## src/rtl/filter_pkg.sv

```systemverilog
// filter_pkg: shared constants, FSM state type and lane-mask helper for the filter loader.
// Latency: n/a (declarations only).
// Backpressure: n/a.
package filter_pkg;

  localparam int DATA_W    = 8;               // bits per filter entry
  localparam int LANES     = 4;               // entries per memory word / buffer write
  localparam int WORDS_MAX = 4;               // words in a full kernel
  localparam int DEPTH     = LANES * WORDS_MAX;
  localparam int LEN_W     = 5;               // filter_len width (0..16, larger clamped)
  localparam int K_W       = 2;               // word index width

  typedef enum logic [1:0] {
    IDLE  = 2'd0,
    READ  = 2'd1,
    DRAIN = 2'd2,
    DONE  = 2'd3
  } state_e;

  // Lanes enabled in the last word, from filter_len mod 4.
  // A remainder of 0 means the last word is full.
  function automatic logic [LANES-1:0] lane_mask(input logic [1:0] rem);
    case (rem)
      2'd1:    lane_mask = 4'b0001;
      2'd2:    lane_mask = 4'b0011;
      2'd3:    lane_mask = 4'b0111;
      default: lane_mask = 4'b1111;
    endcase
  endfunction

endpackage

```

## src/rtl/filter_wr_stage.sv

```systemverilog
// filter_wr_stage: write-stage register and buf_en decoder for the filter buffer.
// Latency: write happens exactly 1 cycle after its read strobe; data passes combinationally.
// Backpressure: none; every issued read produces a write on the following cycle.
//
// Ports:
//   clk, rst        clock / synchronous active-high reset
//   rd_vld          read strobe issued this cycle
//   rd_k, rd_mask   word index and lane mask of that read
//   mem_rdata       memory data, valid the cycle after rd_vld
//   buf_data        lane data to the filter buffer (0 outside write cycles)
//   buf_en          per-entry write enable (bits 4*k+i for enabled lanes i)
module filter_wr_stage
  import filter_pkg::*;
(
  input  logic              clk,
  input  logic              rst,
  input  logic              rd_vld,
  input  logic [K_W-1:0]    rd_k,
  input  logic [LANES-1:0]  rd_mask,
  input  logic [DATA_W-1:0] mem_rdata [0:LANES-1],
  output logic [DATA_W-1:0] buf_data  [0:LANES-1],
  output logic [DEPTH-1:0]  buf_en
);

  logic             wr_vld_q;
  logic [K_W-1:0]   wr_k_q;
  logic [LANES-1:0] wr_mask_q;

  always_ff @(posedge clk) begin
    if (rst) begin
      wr_vld_q  <= 1'b0;
      wr_k_q    <= '0;
      wr_mask_q <= '0;
    end else begin
      wr_vld_q  <= rd_vld;
      wr_k_q    <= rd_k;
      wr_mask_q <= rd_mask;
    end
  end

  always_comb begin
    buf_en = '0;
    if (wr_vld_q) begin
      // Place the lane mask on the entry group of word wr_k.
      buf_en = DEPTH'(wr_mask_q) << (wr_k_q * LANES);
    end
    for (int i = 0; i < LANES; i++) begin
      buf_data[i] = wr_vld_q ? mem_rdata[i] : '0;
    end
  end

endmodule

```

## src/rtl/filter_loader.sv

```systemverilog
// filter_loader: fetches a 1..16 entry kernel from filter memory and writes it into the PE filter buffer.
// Latency: N words -> reads cycles 1..N, writes 2..N+1, done at N+2 after start; len=0 -> done at 1.
// Backpressure: hold=1 suppresses new reads only; reads already issued are always written.
//
// Ports:
//   clk, rst                 clock / synchronous active-high reset
//   start, base_addr,        load request with kernel word address and entry count,
//   filter_len               captured only in IDLE
//   hold                     stall read issue
//   mem_rd_en, mem_addr      filter memory read port (data returns one cycle later on mem_rdata)
//   buf_data, buf_en         filter buffer write port
//   busy, done               load in progress / one-cycle completion pulse
module filter_loader
  import filter_pkg::*;
#(
  parameter int ADDR_W = 8
) (
  input  logic              clk,
  input  logic              rst,
  input  logic              start,
  input  logic [ADDR_W-1:0] base_addr,
  input  logic [LEN_W-1:0]  filter_len,
  input  logic              hold,
  output logic              mem_rd_en,
  output logic [ADDR_W-1:0] mem_addr,
  input  logic [DATA_W-1:0] mem_rdata [0:LANES-1],
  output logic [DATA_W-1:0] buf_data  [0:LANES-1],
  output logic [DEPTH-1:0]  buf_en,
  output logic              busy,
  output logic              done
);

  state_e            state_q;
  logic [ADDR_W-1:0] base_q;
  logic [K_W-1:0]    rd_k_q;
  logic [K_W-1:0]    last_k_q;  // index of the final word
  logic [1:0]        rem_q;     // entries mod 4, selects the last-word mask

  logic [LEN_W-1:0]  len_c;
  logic [K_W-1:0]    last_k_c;
  logic [LANES-1:0]  rd_mask;

  // Lengths above the buffer depth load the whole buffer.
  assign len_c    = (filter_len > LEN_W'(DEPTH)) ? LEN_W'(DEPTH) : filter_len;
  // ceil(len/4)-1; meaningless for len=0, which never enters READ.
  assign last_k_c = K_W'((len_c - LEN_W'(1)) >> 2);

  always_ff @(posedge clk) begin
    if (rst) begin
      state_q  <= IDLE;
      base_q   <= '0;
      rd_k_q   <= '0;
      last_k_q <= '0;
      rem_q    <= '0;
    end else begin
      case (state_q)
        IDLE: begin
          if (start) begin
            base_q   <= base_addr;
            rd_k_q   <= '0;
            last_k_q <= last_k_c;
            rem_q    <= len_c[1:0];
            state_q  <= (len_c == '0) ? DONE : READ;
          end
        end
        READ: begin
          if (!hold) begin
            rd_k_q <= rd_k_q + K_W'(1);
            if (rd_k_q == last_k_q) state_q <= DRAIN;
          end
        end
        // One cycle for the final write to land in the buffer.
        DRAIN:   state_q <= DONE;
        default: state_q <= IDLE;
      endcase
    end
  end

  // Read issue reacts to hold in the same cycle so a stall never wastes a slot.
  assign mem_rd_en = (state_q == READ) && !hold;
  assign mem_addr  = mem_rd_en ? (base_q + ADDR_W'(rd_k_q)) : '0;
  assign rd_mask   = (rd_k_q == last_k_q) ? lane_mask(rem_q) : {LANES{1'b1}};
  assign busy      = (state_q == READ) || (state_q == DRAIN);
  assign done      = (state_q == DONE);

  filter_wr_stage u_wr_stage (
    .clk       (clk),
    .rst       (rst),
    .rd_vld    (mem_rd_en),
    .rd_k      (rd_k_q),
    .rd_mask   (rd_mask),
    .mem_rdata (mem_rdata),
    .buf_data  (buf_data),
    .buf_en    (buf_en)
  );

endmodule

```

## config.mk

```make
export PLATFORM = ihp-sg13g2
export DESIGN_NAME = filter_loader
export DESIGN_NICKNAME = d
export VERILOG_FILES = /design/src/rtl/filter_pkg.sv /design/src/rtl/filter_wr_stage.sv /design/src/rtl/filter_loader.sv
export SDC_FILE = /design/constraint.sdc
export NUM_CORES = 1
export LEC_CHECK = 0
export BUFFER_PORTS_ARGS = -buffer_cell sg13g2_buf_2
export CORE_ASPECT_RATIO = 0.5
export CORE_MARGIN = 24
export CORE_UTILIZATION = 30
export DETAILED_ROUTE_END_ITERATION = 10
export SETUP_SLACK_MARGIN = 0.05
export SYNTH_ARGS = -nofsm -noshare
export SYNTH_HDL_FRONTEND = slang
export SYNTH_SLANG_ARGS = --single-unit
```

## constraint.sdc

```tcl
create_clock -name clk -period 1.2 [get_ports clk]
set_input_delay 0.18 -clock clk [delete_from_list [all_inputs] [get_ports clk]]
set_output_delay 0.18 -clock clk [all_outputs]
set_load 0.02 [all_outputs]
```

## ihp-sg13g2_excerpts/config.mk

```make
# Some lines of ihp-sg13g2/config.mk
# A value set with ?= is a default, which the design's own settings replace.
export DONT_USE_CELLS += \
sg13g2_lgcp_1 \
sg13g2_sighold \
sg13g2_slgcp_1 \
sg13g2_dfrbp_2
export MIN_ROUTING_LAYER    ?= Metal2
export MAX_ROUTING_LAYER    ?= Metal5
```

## ihp-sg13g2_excerpts/tech.lef

```lef
# Some lines of ihp-sg13g2/lef/sg13g2_tech.lef
LAYER Metal2
  TYPE ROUTING ;
  DIRECTION VERTICAL ;
  PITCH 0.48 ;
  WIDTH 0.20 ;
END Metal2
LAYER Metal3
  TYPE ROUTING ;
  DIRECTION HORIZONTAL ;
  PITCH 0.42 ;
  WIDTH 0.20 ;
END Metal3
LAYER Metal4
  TYPE ROUTING ;
  DIRECTION VERTICAL ;
  PITCH 0.48 ;
  WIDTH 0.20 ;
END Metal4
LAYER Metal5
  TYPE ROUTING ;
  DIRECTION HORIZONTAL ;
  PITCH 0.42 ;
  WIDTH 0.20 ;
END Metal5
# Some lines of ihp-sg13g2/lef/sg13g2_stdcell.lef
SITE CoreSite
  CLASS CORE ;
  SIZE 0.48 BY 3.78 ;
END CoreSite
```

## ihp-sg13g2_excerpts/setRC.tcl

```tcl
# Some lines of ihp-sg13g2/setRC.tcl
# kohm/um and pF/um, for estimates until the routed wires are extracted.
set_layer_rc -layer Metal2 -resistance 2.53519E-03 -capacitance 1.69121E-04
set_layer_rc -layer Metal3 -resistance 1.54329E-03 -capacitance 1.82832E-04
set_layer_rc -layer Metal4 -resistance 6.31424E-04 -capacitance 1.66454E-04
set_layer_rc -layer Metal5 -resistance 6.84051E-04 -capacitance 8.57431E-05
set_wire_rc -signal -resistance 2.07259E-03 -capacitance 1.73072E-04
set_wire_rc -clock -resistance 2.48603E-03 -capacitance 1.44812E-04
```

## ihp-sg13g2_excerpts/cells.lib

```liberty
/* Excerpt of the cell library that the flow read, with its values unchanged. It holds, for a
   selection of cell families, the type with the most total area after synthesis of run 1. It also
   covers part of the worst setup path after layout of run 1. Some of that path's arcs have their
   delay table, with only the index points near the path's slews and loads. Everything else is left
   out. */
/* ihp-sg13g2/lib/sg13g2_stdcell_typ_1p20V_25C.lib */
library (sg13g2_stdcell_typ_1p20V_25C) {
  delay_model : table_lookup;
  capacitive_load_unit (1,pf);
  leakage_power_unit : "1pW";
  time_unit : "1ns";
  voltage_unit : "1V";
  input_threshold_pct_fall : 50;
  input_threshold_pct_rise : 50;
  nom_temperature : 25;
  nom_voltage : 1.2;
  output_threshold_pct_fall : 50;
  output_threshold_pct_rise : 50;
  slew_lower_threshold_pct_fall : 20;
  slew_lower_threshold_pct_rise : 20;
  slew_upper_threshold_pct_fall : 80;
  slew_upper_threshold_pct_rise : 80;
  operating_conditions (sg13g2_stdcell_typ_1p20V_25C) {
    process : 1;
    temperature : 25;
    voltage : 1.2;
  }
  lu_table_template (TIMING_DELAY_7x7ds1) {
    variable_1 : input_net_transition;
    variable_2 : total_output_net_capacitance;
  }
  cell (sg13g2_a21oi_1) {
    area : 9.072;
    cell_leakage_power : 114.477;
    pin (Y) {
      direction : "output";
      function : "!((A1*A2)+B1)";
      max_capacitance : 0.3;
    }
    pin (A1) {
      direction : "input";
      capacitance : 0.00301392;
      rise_capacitance : 0.00298592;
      fall_capacitance : 0.00304192;
    }
    pin (A2) {
      direction : "input";
      capacitance : 0.00304949;
      rise_capacitance : 0.00309582;
      fall_capacitance : 0.00300316;
    }
    pin (B1) {
      direction : "input";
      capacitance : 0.00287829;
      rise_capacitance : 0.0029488;
      fall_capacitance : 0.00280779;
    }
  }
  cell (sg13g2_a21oi_2) {
    area : 14.5152;
    pin (Y) {
      direction : "output";
      function : "!((A1*A2)+B1)";
      max_capacitance : 0.6;
      timing () {
        related_pin : "A2";
        timing_sense : negative_unate;
        timing_type : combinational;
        cell_rise (TIMING_DELAY_7x7ds1) {
          index_1 ("0.0186, 0.0966");
          index_2 ("0.001, 0.0468");
          values ( \
            "0.0509954, 0.185723", \
            "0.0785486, 0.218856" \
          );
        }
      }
    }
    pin (A1) {
      direction : "input";
      capacitance : 0.00581304;
      rise_capacitance : 0.00575811;
      fall_capacitance : 0.00586796;
    }
    pin (A2) {
      direction : "input";
      capacitance : 0.00608028;
      rise_capacitance : 0.00617136;
      fall_capacitance : 0.0059892;
    }
    pin (B1) {
      direction : "input";
      capacitance : 0.00564011;
      rise_capacitance : 0.00578165;
      fall_capacitance : 0.00549856;
    }
  }
  cell (sg13g2_and2_1) {
    area : 9.072;
    cell_leakage_power : 137.61;
    pin (X) {
      direction : "output";
      function : "(A*B)";
      max_capacitance : 0.3;
    }
    pin (A) {
      direction : "input";
      capacitance : 0.00254256;
      rise_capacitance : 0.00254437;
      fall_capacitance : 0.00254074;
    }
    pin (B) {
      direction : "input";
      capacitance : 0.00253612;
      rise_capacitance : 0.0025895;
      fall_capacitance : 0.00248274;
    }
  }
  cell (sg13g2_and3_1) {
    area : 12.7008;
    pin (X) {
      direction : "output";
      function : "(A*B*C)";
      max_capacitance : 0.3;
      timing () {
        related_pin : "C";
        timing_sense : positive_unate;
        timing_type : combinational;
        cell_rise (TIMING_DELAY_7x7ds1) {
          index_1 ("0.0186, 0.0966");
          index_2 ("0.001, 0.0234");
          values ( \
            "0.102966, 0.178324", \
            "0.132, 0.208011" \
          );
        }
      }
    }
    pin (A) {
      direction : "input";
      capacitance : 0.00253572;
      rise_capacitance : 0.0025286;
      fall_capacitance : 0.00254283;
    }
    pin (B) {
      direction : "input";
      capacitance : 0.00251441;
      rise_capacitance : 0.00255653;
      fall_capacitance : 0.00247229;
    }
    pin (C) {
      direction : "input";
      capacitance : 0.00252248;
      rise_capacitance : 0.00257661;
      fall_capacitance : 0.00246835;
    }
  }
  cell (sg13g2_buf_4) {
    area : 14.5152;
    pin (X) {
      direction : "output";
      function : "A";
      max_capacitance : 1.2;
      timing () {
        related_pin : "A";
        timing_sense : positive_unate;
        timing_type : combinational;
        cell_fall (TIMING_DELAY_7x7ds1) {
          index_1 ("0.0186, 0.0966, 0.174");
          index_2 ("0.001, 0.0936");
          values ( \
            "0.0624446, 0.126646", \
            "0.0998451, 0.165055", \
            "0.124525, 0.191821" \
          );
        }
      }
    }
    pin (A) {
      direction : "input";
      capacitance : 0.00370215;
      rise_capacitance : 0.0038592;
      fall_capacitance : 0.00354511;
    }
  }
  cell (sg13g2_buf_8) {
    area : 23.5872;
    pin (X) {
      direction : "output";
      function : "A";
      max_capacitance : 2.4;
      timing () {
        related_pin : "A";
        timing_sense : positive_unate;
        timing_type : combinational;
        cell_rise (TIMING_DELAY_7x7ds1) {
          index_1 ("0.0186, 0.0966");
          index_2 ("0.001, 0.1872");
          values ( \
            "0.0558704, 0.128711", \
            "0.0936785, 0.167695" \
          );
        }
      }
    }
    pin (A) {
      direction : "input";
      capacitance : 0.00856578;
      rise_capacitance : 0.00870885;
      fall_capacitance : 0.00842272;
    }
  }
  cell (sg13g2_dfrbpq_1) {
    area : 48.9888;
    cell_leakage_power : 510.516;
    pin (Q) {
      direction : "output";
      function : "IQ";
      max_capacitance : 0.3;
    }
    pin (CLK) {
      direction : "input";
      capacitance : 0.00276968;
      rise_capacitance : 0.00296935;
      fall_capacitance : 0.00253673;
    }
    pin (D) {
      direction : "input";
      capacitance : 0.00141962;
      rise_capacitance : 0.00140953;
      fall_capacitance : 0.00142972;
    }
    pin (RESET_B) {
      direction : "input";
      capacitance : 0.00508666;
      rise_capacitance : 0.00509659;
      fall_capacitance : 0.00507838;
    }
    ff (IQ,IQN) {
      clear : "RESET_B'";
      clocked_on : "CLK";
      next_state : "D";
    }
  }
  cell (sg13g2_dfrbpq_2) {
    area : 50.8032;
    pin (Q) {
      direction : "output";
      function : "IQ";
      max_capacitance : 0.6;
      timing () {
        related_pin : "CLK";
        timing_sense : non_unate;
        timing_type : rising_edge;
        cell_rise (TIMING_DELAY_7x7ds1) {
          index_1 ("0.0186, 0.0966, 0.174");
          index_2 ("0.001, 0.0468, 0.078");
          values ( \
            "0.167479, 0.239245, 0.282804", \
            "0.205028, 0.276785, 0.320311", \
            "0.230715, 0.302456, 0.345941" \
          );
        }
      }
    }
    pin (CLK) {
      direction : "input";
      capacitance : 0.00277906;
      rise_capacitance : 0.00297907;
      fall_capacitance : 0.00254571;
    }
    pin (D) {
      direction : "input";
      capacitance : 0.00142328;
      rise_capacitance : 0.00141333;
      fall_capacitance : 0.00143324;
    }
    pin (RESET_B) {
      direction : "input";
      capacitance : 0.00513072;
      rise_capacitance : 0.00514108;
      fall_capacitance : 0.00512209;
    }
    ff (IQ,IQN) {
      clear : "RESET_B'";
      clocked_on : "CLK";
      next_state : "D";
    }
  }
  cell (sg13g2_nand2_1) {
    area : 7.2576;
    cell_leakage_power : 81.2456;
    pin (Y) {
      direction : "output";
      function : "!(A*B)";
      max_capacitance : 0.3;
    }
    pin (A) {
      direction : "input";
      capacitance : 0.00288593;
      rise_capacitance : 0.00292764;
      fall_capacitance : 0.00284422;
    }
    pin (B) {
      direction : "input";
      capacitance : 0.00297812;
      rise_capacitance : 0.00309603;
      fall_capacitance : 0.0028602;
    }
  }
  cell (sg13g2_or3_1) {
    area : 12.7008;
    pin (X) {
      direction : "output";
      function : "(A+B+C)";
      max_capacitance : 0.3;
      timing () {
        related_pin : "C";
        timing_sense : positive_unate;
        timing_type : combinational;
        cell_fall (TIMING_DELAY_7x7ds1) {
          index_1 ("0.0186, 0.0966");
          index_2 ("0.001, 0.0234");
          values ( \
            "0.11264, 0.18736", \
            "0.141305, 0.216676" \
          );
        }
      }
    }
    pin (A) {
      direction : "input";
      capacitance : 0.00259423;
      rise_capacitance : 0.00260481;
      fall_capacitance : 0.00258366;
    }
    pin (B) {
      direction : "input";
      capacitance : 0.00252763;
      rise_capacitance : 0.00256438;
      fall_capacitance : 0.00249088;
    }
    pin (C) {
      direction : "input";
      capacitance : 0.00240308;
      rise_capacitance : 0.00249939;
      fall_capacitance : 0.00230678;
    }
  }
}
```

### Cells and area after synthesis of run 1, for the excerpt's cell types

Instances and area
* dfrbpq_1: number 23, total area 1126.7 µm²
* and2_1: number 52, total area 471.7 µm²
* nand2_1: number 26, total area 188.7 µm²
* a21oi_1: number 17, total area 154.2 µm²
* and3_1: number 4, total area 50.8 µm²
* or3_1: number 4, total area 50.8 µm²
* buf_8: number 2, total area 47.2 µm²
* buf_4: number 2, total area 29.0 µm²
* a21oi_2: number 1, total area 14.5 µm²
* other types (24): number 77, total area 752.9 µm²
* all cells: number 208, total area 2886.6 µm²

### Worst setup path after layout of run 1, arc by arc

With extracted wires. A load is pins plus wire; the timer also models wire resistance, so a delay can differ from the table's value at that load.

* path kind: register to output
* launch clock arrival: 0.1385 ns

Arcs
* dfrbpq_2: arc CLK->Q, edge in and out rise->rise, wire delay to the input 0.0000 ns, input slew 0.0278 ns, fanout 4, load capacitance 0.0170 pF, cell delay 0.1969 ns, arrival at the output 0.3354 ns
* and3_1: arc C->X, edge in and out rise->rise, wire delay to the input 0.0002 ns, input slew 0.0473 ns, fanout 2, load capacitance 0.0123 pF, cell delay 0.1518 ns, arrival at the output 0.4874 ns
* a22oi_1: arc A1->Y, edge in and out rise->fall, wire delay to the input 0.0002 ns, input slew 0.0661 ns, fanout 1, load capacitance 0.0050 pF, cell delay 0.0817 ns, arrival at the output 0.5694 ns
* buf_4: arc A->X, edge in and out fall->fall, wire delay to the input 0.0000 ns, input slew 0.0610 ns, fanout 5, load capacitance 0.0251 pF, cell delay 0.0995 ns, arrival at the output 0.6689 ns
* or3_1: arc C->X, edge in and out fall->fall, wire delay to the input 0.0004 ns, input slew 0.0340 ns, fanout 1, load capacitance 0.0068 pF, cell delay 0.1378 ns, arrival at the output 0.8071 ns
* a21oi_2: arc A2->Y, edge in and out fall->rise, wire delay to the input 0.0001 ns, input slew 0.0442 ns, fanout 1, load capacitance 0.0091 pF, cell delay 0.0842 ns, arrival at the output 0.8914 ns
* buf_8: arc A->X, edge in and out rise->rise, wire delay to the input 0.0000 ns, input slew 0.0710 ns, fanout 1, load capacitance 0.0242 pF, cell delay 0.0903 ns, arrival at the output 0.9817 ns

* arrival: 0.9822 ns
* data required time: 1.0200 ns
* path slack: 0.0378 ns

==> results.toml, run 1 <==
[outcome]
status = "complete, no violations"

[detailed_routing]
drc_errors = 0
vias = 1726
drt_iter0_drc = 129
wl_per_cell_um = 23.4
totalWireLength_um = 8340
antenna_left = 0
vias_per_cell = 4.83
dr.pass1.iters = 4

[yosys]
synth_seq_cells = 23
yosysUniqueCellTypes = 33
syn_area_per_cell_um2 = 13.9
ys_warn_count = 1
synth_flop_cell = "dfrbpq_1"
synthCells = 208
ys_seq_area_frac = 0.390
synth_area_mm2 = 0.00289

[critical_path]
crit_slowest_cell = "dfrbpq_2"
end_kind = "output pin"
arrival_ps = 980
crit_chain = "and3_1, a22oi_1, buf_4, or3_1, a21oi_2, buf_8"
max_stage_delay_ps = 200
start_kind = "flop"
critPathKind = "flop to output pin"
critPathMaxFanout = 5
crit_required_ps = 1020

[global_routing]
use_metal3 = 0.0822
grt_max_degree = 9
use_metal2 = 0.114
grtUsageTotal = 0.0483
busiest_layer = "Metal2"
gr-usage-metal4 = 0
antenna_found_initial = 0
grt_pass1_wl_um = 12000
grt_overflow = 0
grt_pass1_vias = 1792

[layout]
final_cell_mix = "buf_2, and2_1, nand2_1, tiehi, buf_1"
diodes = 0
nets = 407
drive_gt1_frac = 0.387
final_common_cell = "buf_2"
fin_util = 0.479
area_growth_pct = 48.0

[power]
clkPwrFrac = 0.259
vdd_drop_max_v = 0.00403
p_sw_frac = 0.191
power_density_mw_per_mm2 = 444
p_sw_mw = 0.362
sequentialPowerShare = 0.590
intPower_mw = 1.53
combPwrFrac = 0.151
p_leak_nw = 320

[cts]
cts_made_buffers = 5
cts_tree = "done"
cts_root_buf = "buf_8"
cts.path.max_buffers = 2
clkLatencyLatePin_ps = 140
h-tree-depth = 2
cts.sinks = 23
cts-hold-fix-buffers = 0
cts.clk_slew.worst_paths_ps = 30

[sta]
finalSetupViolCount = 0
hold_viol = 0
maxClockFrequency_mhz = 860
worst-slew-pin-transition_ps = 169
drv_slew = 0
rsz0062_at_grt = "true"
finalWorstSetupSlack_ps = 37.8
fanout_violations = 0
setup_tns_ps = 0
post-route-period-util = 0.969
clock_skew_ps = 2.42
relSlewSlack = 0.932
finalCriticalPeriod_ps = 1160

[run]
drv_cap = 0

[floorplan]
fp.dieH_um = 117
die_width_um = 187
start_util = 0.324
coreArea_mm2 = 0.00891
nWellTaps = 0
fp.dieArea_mm2 = 0.0219
rows = 17
io_pins = 108

[placed_design]
pre_cts_slack_ps = 105
dp_hpwl_um = 7200
port_buffers = 107
gp_congestion = 0.617

[hold_path]
min_path_type = "input pin to flop"
-- flip-flops by register name, indices dropped and copies added, names as in the netlist --
| register | flops |
|---|---|
| u_wr_stage.wr_mask_q | 4 |
| u_wr_stage.wr_k_q | 2 |
| last_k_q | 2 |
| u_wr_stage.wr_vld_q | 1 |
| state_q | 2 |
| rem_q | 2 |
| base_q | 8 |
| rd_k_q | 2 |
-- cell families (layout without fill, tap and decap cells) --
kind of cell | after synthesis | after routing | share of synthesized area
XOR/XNOR | 9 | 9 | 0.0453
other | 1 | 23 | 0.00251
AND/OR/NAND/NOR | 118 | 118 | 0.365
flip-flops | 23 | 23 | 0.390
AO/OA/AOI/OAI | 36 | 36 | 0.119
buffers and inverters | 21 | 148 | 0.0779
-- power by group through the flow --
stage	Sequential (mW)	Clock, mW	Combinational (mW)
floorplan	1.12	0	0.168
global placement	1.12	0	0.261
detailed placement	1.13	0	0.266
CTS	1.12	0.501	0.279
global route	1.12	0.527	0.321
finish	1.12	0.491	0.287
-- area by class of cell --
type                    instances  area, um2
flip-flops and latches         23       1140
clock buffers                   5        118
inverters                       9       50.8
repair buffers                133       1220
multi-input cells             163       1570
tie cells                      23        167
fillers                       535       4640
clock inverters                 1       5.44
-- cell usage after synthesis, drive strengths merged (2+ instances only) --
| master | instances | area share |
|---|---|---|
| a21oi | 18 | 0.058 |
| dfrbpq | 23 | 0.39 |
| nor3 | 6 | 0.019 |
| nand3 | 2 | 0.0063 |
| and3 | 4 | 0.018 |
| buf | 12 | 0.060 |
| inv | 9 | 0.018 |
| a22oi | 2 | 0.0075 |
| nor2b | 4 | 0.013 |
| xor2 | 4 | 0.020 |
| or3 | 4 | 0.018 |
| o21ai | 14 | 0.044 |
| or2 | 3 | 0.0094 |
| nor2 | 11 | 0.029 |
| and2 | 53 | 0.17 |
| nand2 | 27 | 0.069 |
| xnor2 | 5 | 0.025 |
-- path summary, 6_finish.rpt --
path / slack, ps / to / start / cells past startpoint
max: 40 / mem_addr[6] / base_q[0] / 6
max reg2reg: 170 / base_q[4] / state_q[1] / 5
min: 210 / base_q[6] / base_addr[6] / 3
min reg2reg: 310 / base_q[5] / base_q[5] / 2
-- worst max-delay path: cells and delay by family, from the launching register on --
family | cells | cell delay (ps)
AOI/OAI and AO/OA | 2 | 160
buffers and inverters | 2 | 190
DFF | 1 | 200
and+or+nand+nor | 2 | 290
-- routing by layer --
metal	part of all wire	wire length [um]	up-vias
Metal5	0	0	-
Metal4	0.015	129	0
Metal3	0.49	4090	25
Metal2	0.49	4120	734
Metal1	-	-	967
-- through the flow --
stage               total power [mW]  std cells  hold slack (ps)  cell area, um2
floorplan                       1.28        230              286            3050
global placement                1.38        339              299            3950
detailed placement              1.39        339              308            3950
CTS                             1.90        355              206            4170
global route                    1.97        357              215            4270
finish                          1.90        357              212            4270
-- repair_timing --
item                                    4_1_cts  5_1_grt
setup buffers                                10        2
resized for setup                             8       13
pin swaps                                     4        7
endpoints found under the setup margin        6       26
hold endpoints to repair                      0        0
Power figures use the tool's default switching activity.
==> run 2, diff against run 1 <==
--- a/config.mk
+++ b/config.mk
@@ -10,6 +10,7 @@
 export CORE_MARGIN = 24
 export CORE_UTILIZATION = 30
 export DETAILED_ROUTE_END_ITERATION = 10
+export RECOVER_POWER = 25
 export SETUP_SLACK_MARGIN = 0.05
 export SYNTH_ARGS = -nofsm -noshare
 export SYNTH_HDL_FRONTEND = slang
==> results.toml, run 2 (synthesized netlist as in run 1, its figures left out) <==
[outcome]
status = "complete, no violations"

[power]
clkPwrFrac = 0.259
vdd_drop_max_v = 0.00403
p_sw_mw = 0.362
combPwrFrac = 0.150
sequentialPowerShare = 0.590
power_density_mw_per_mm2 = 444
p_sw_frac = 0.191
p_leak_nw = 320
intPower_mw = 1.53

[floorplan]
coreArea_mm2 = 0.00891
die_width_um = 187
fp.dieArea_mm2 = 0.0219
nWellTaps = 0
io_pins = 108
rows = 17
start_util = 0.324
fp.dieH_um = 117

[detailed_routing]
totalWireLength_um = 8330
vias_per_cell = 4.81
dr.pass1.iters = 4
drt_iter0_drc = 125
drc_errors = 0
wl_per_cell_um = 23.3
vias = 1718
antenna_left = 0

[global_routing]
grt_max_degree = 9
grt_pass1_wl_um = 12000
grt_overflow = 0
grtUsageTotal = 0.0483
grt_pass1_vias = 1792
antenna_found_initial = 0

[critical_path]
crit_chain = "a21o_1, buf_1, a21oi_2, or4_1, o21ai_1, buf_2"
arrival_ps = 980
end_kind = "output pin"
crit_required_ps = 1020
crit_slowest_cell = "dfrbpq_2"
critPathKind = "flop to output pin"
start_kind = "flop"
max_stage_delay_ps = 190
critPathMaxFanout = 5

[cts]
h-tree-depth = 2
cts.clk_slew.worst_paths_ps = 30
cts_root_buf = "buf_8"
cts_made_buffers = 5
clkLatencyLatePin_ps = 140
cts-hold-fix-buffers = 0
cts.sinks = 23
cts_tree = "done"
cts.path.max_buffers = 2

[sta]
clock_skew_ps = 2.60
finalCriticalPeriod_ps = 1160
maxClockFrequency_mhz = 863
rsz0062_at_grt = "true"
setup_tns_ps = 0
finalSetupViolCount = 0
hold_viol = 0
fanout_violations = 0
drv_slew = 0
finalWorstSetupSlack_ps = 40.9
worst-slew-pin-transition_ps = 169
relSlewSlack = 0.933
post-route-period-util = 0.966

[layout]
layout.cells.non_filler = 357
multi_input_area_mm2 = 0.00157
fillCellCount = 536
area_growth_pct = 47.8
final_common_cell = "buf_2"
top_register = "base_q"
reg_top3 = "base_q x8, u_wr_stage.wr_mask_q x4"
nets = 407
diodes = 0
drive_gt1_frac = 0.381
final_cell_mix = "buf_2, and2_1, nand2_1, tiehi, buf_1"
regArea_mm2 = 0.00114
largest_reg_flops = 8

[placed_design]
port_buffers = 107
gp_congestion = 0.617
pre_cts_slack_ps = 105
dp.cells = 339
dp_hpwl_um = 7200

[run]
drv_cap = 0

[hold_path]
min_path_type = "input pin to flop"
==> run 2: cell count changes in the layout (fill, tap and decap cells not counted) <==
cell   before  now
buf_2     111  109
buf_1      18   20
==> run 2: final cells by class <==
cell class                      count  area share
Clock buffer                        5      0.0276
Tie cell                           23      0.0391
Inverter                            9      0.0119
Clock inverter                      1     0.00128
Sequential cell                    23       0.267
Timing Repair Buffer              133       0.286
Multi-Input combinational cell    163       0.368
==> run 2: final timing paths <==
path                start          end  slack (ps)  cells after the start
max             rd_k_q[0]  mem_addr[3]          40                      6
min          base_addr[3]    base_q[3]         210                      3
max reg2reg     rd_k_q[0]   state_q[1]         130                      6
min reg2reg     base_q[5]    base_q[5]         310                      2
==> run 2: worst max-delay path: cells and delay by family (launching register included) <==
kind | cells | cell delay [ps]
compound gates | 3 | 260
buf+inv | 2 | 200
flops | 1 | 190
simple gates | 1 | 180
==> run 2: power groups by stage <==
stage / registers (mW) / clock network [mW] / logic, mW
6_report: 1.12 / 0.492 / 0.285
5_1_grt: 1.12 / 0.527 / 0.320
4_1_cts: 1.12 / 0.501 / 0.279
3_5_place_dp: 1.13 / 0 / 0.266
3_3_place_gp: 1.12 / 0 / 0.261
2_1_floorplan: 1.12 / 0 / 0.168
==> run 2: what timing repair did <==
action	CTS	global route
gates resized for setup	8	13
setup buffers	10	2
pin swaps	4	7
setup endpoints to repair	6	26
==> run 2: per-stage QoR <==
step           utilization  hold slack, ps  area [um2]  total power, mW
2_1_floorplan            -             286        3050             1.28
3_3_place_gp         0.443             299        3950             1.38
3_5_place_dp         0.443             308        3950             1.39
4_1_cts              0.468             206        4170             1.90
5_1_grt              0.479             215        4270             1.97
6_report             0.479             213        4270             1.89
==> run 2: per-layer routing <==
metal,GRT usage,wire length (um)
Metal2,0.114,4060
Metal3,0.0822,4080
Metal4,0,185
Metal5,0,0
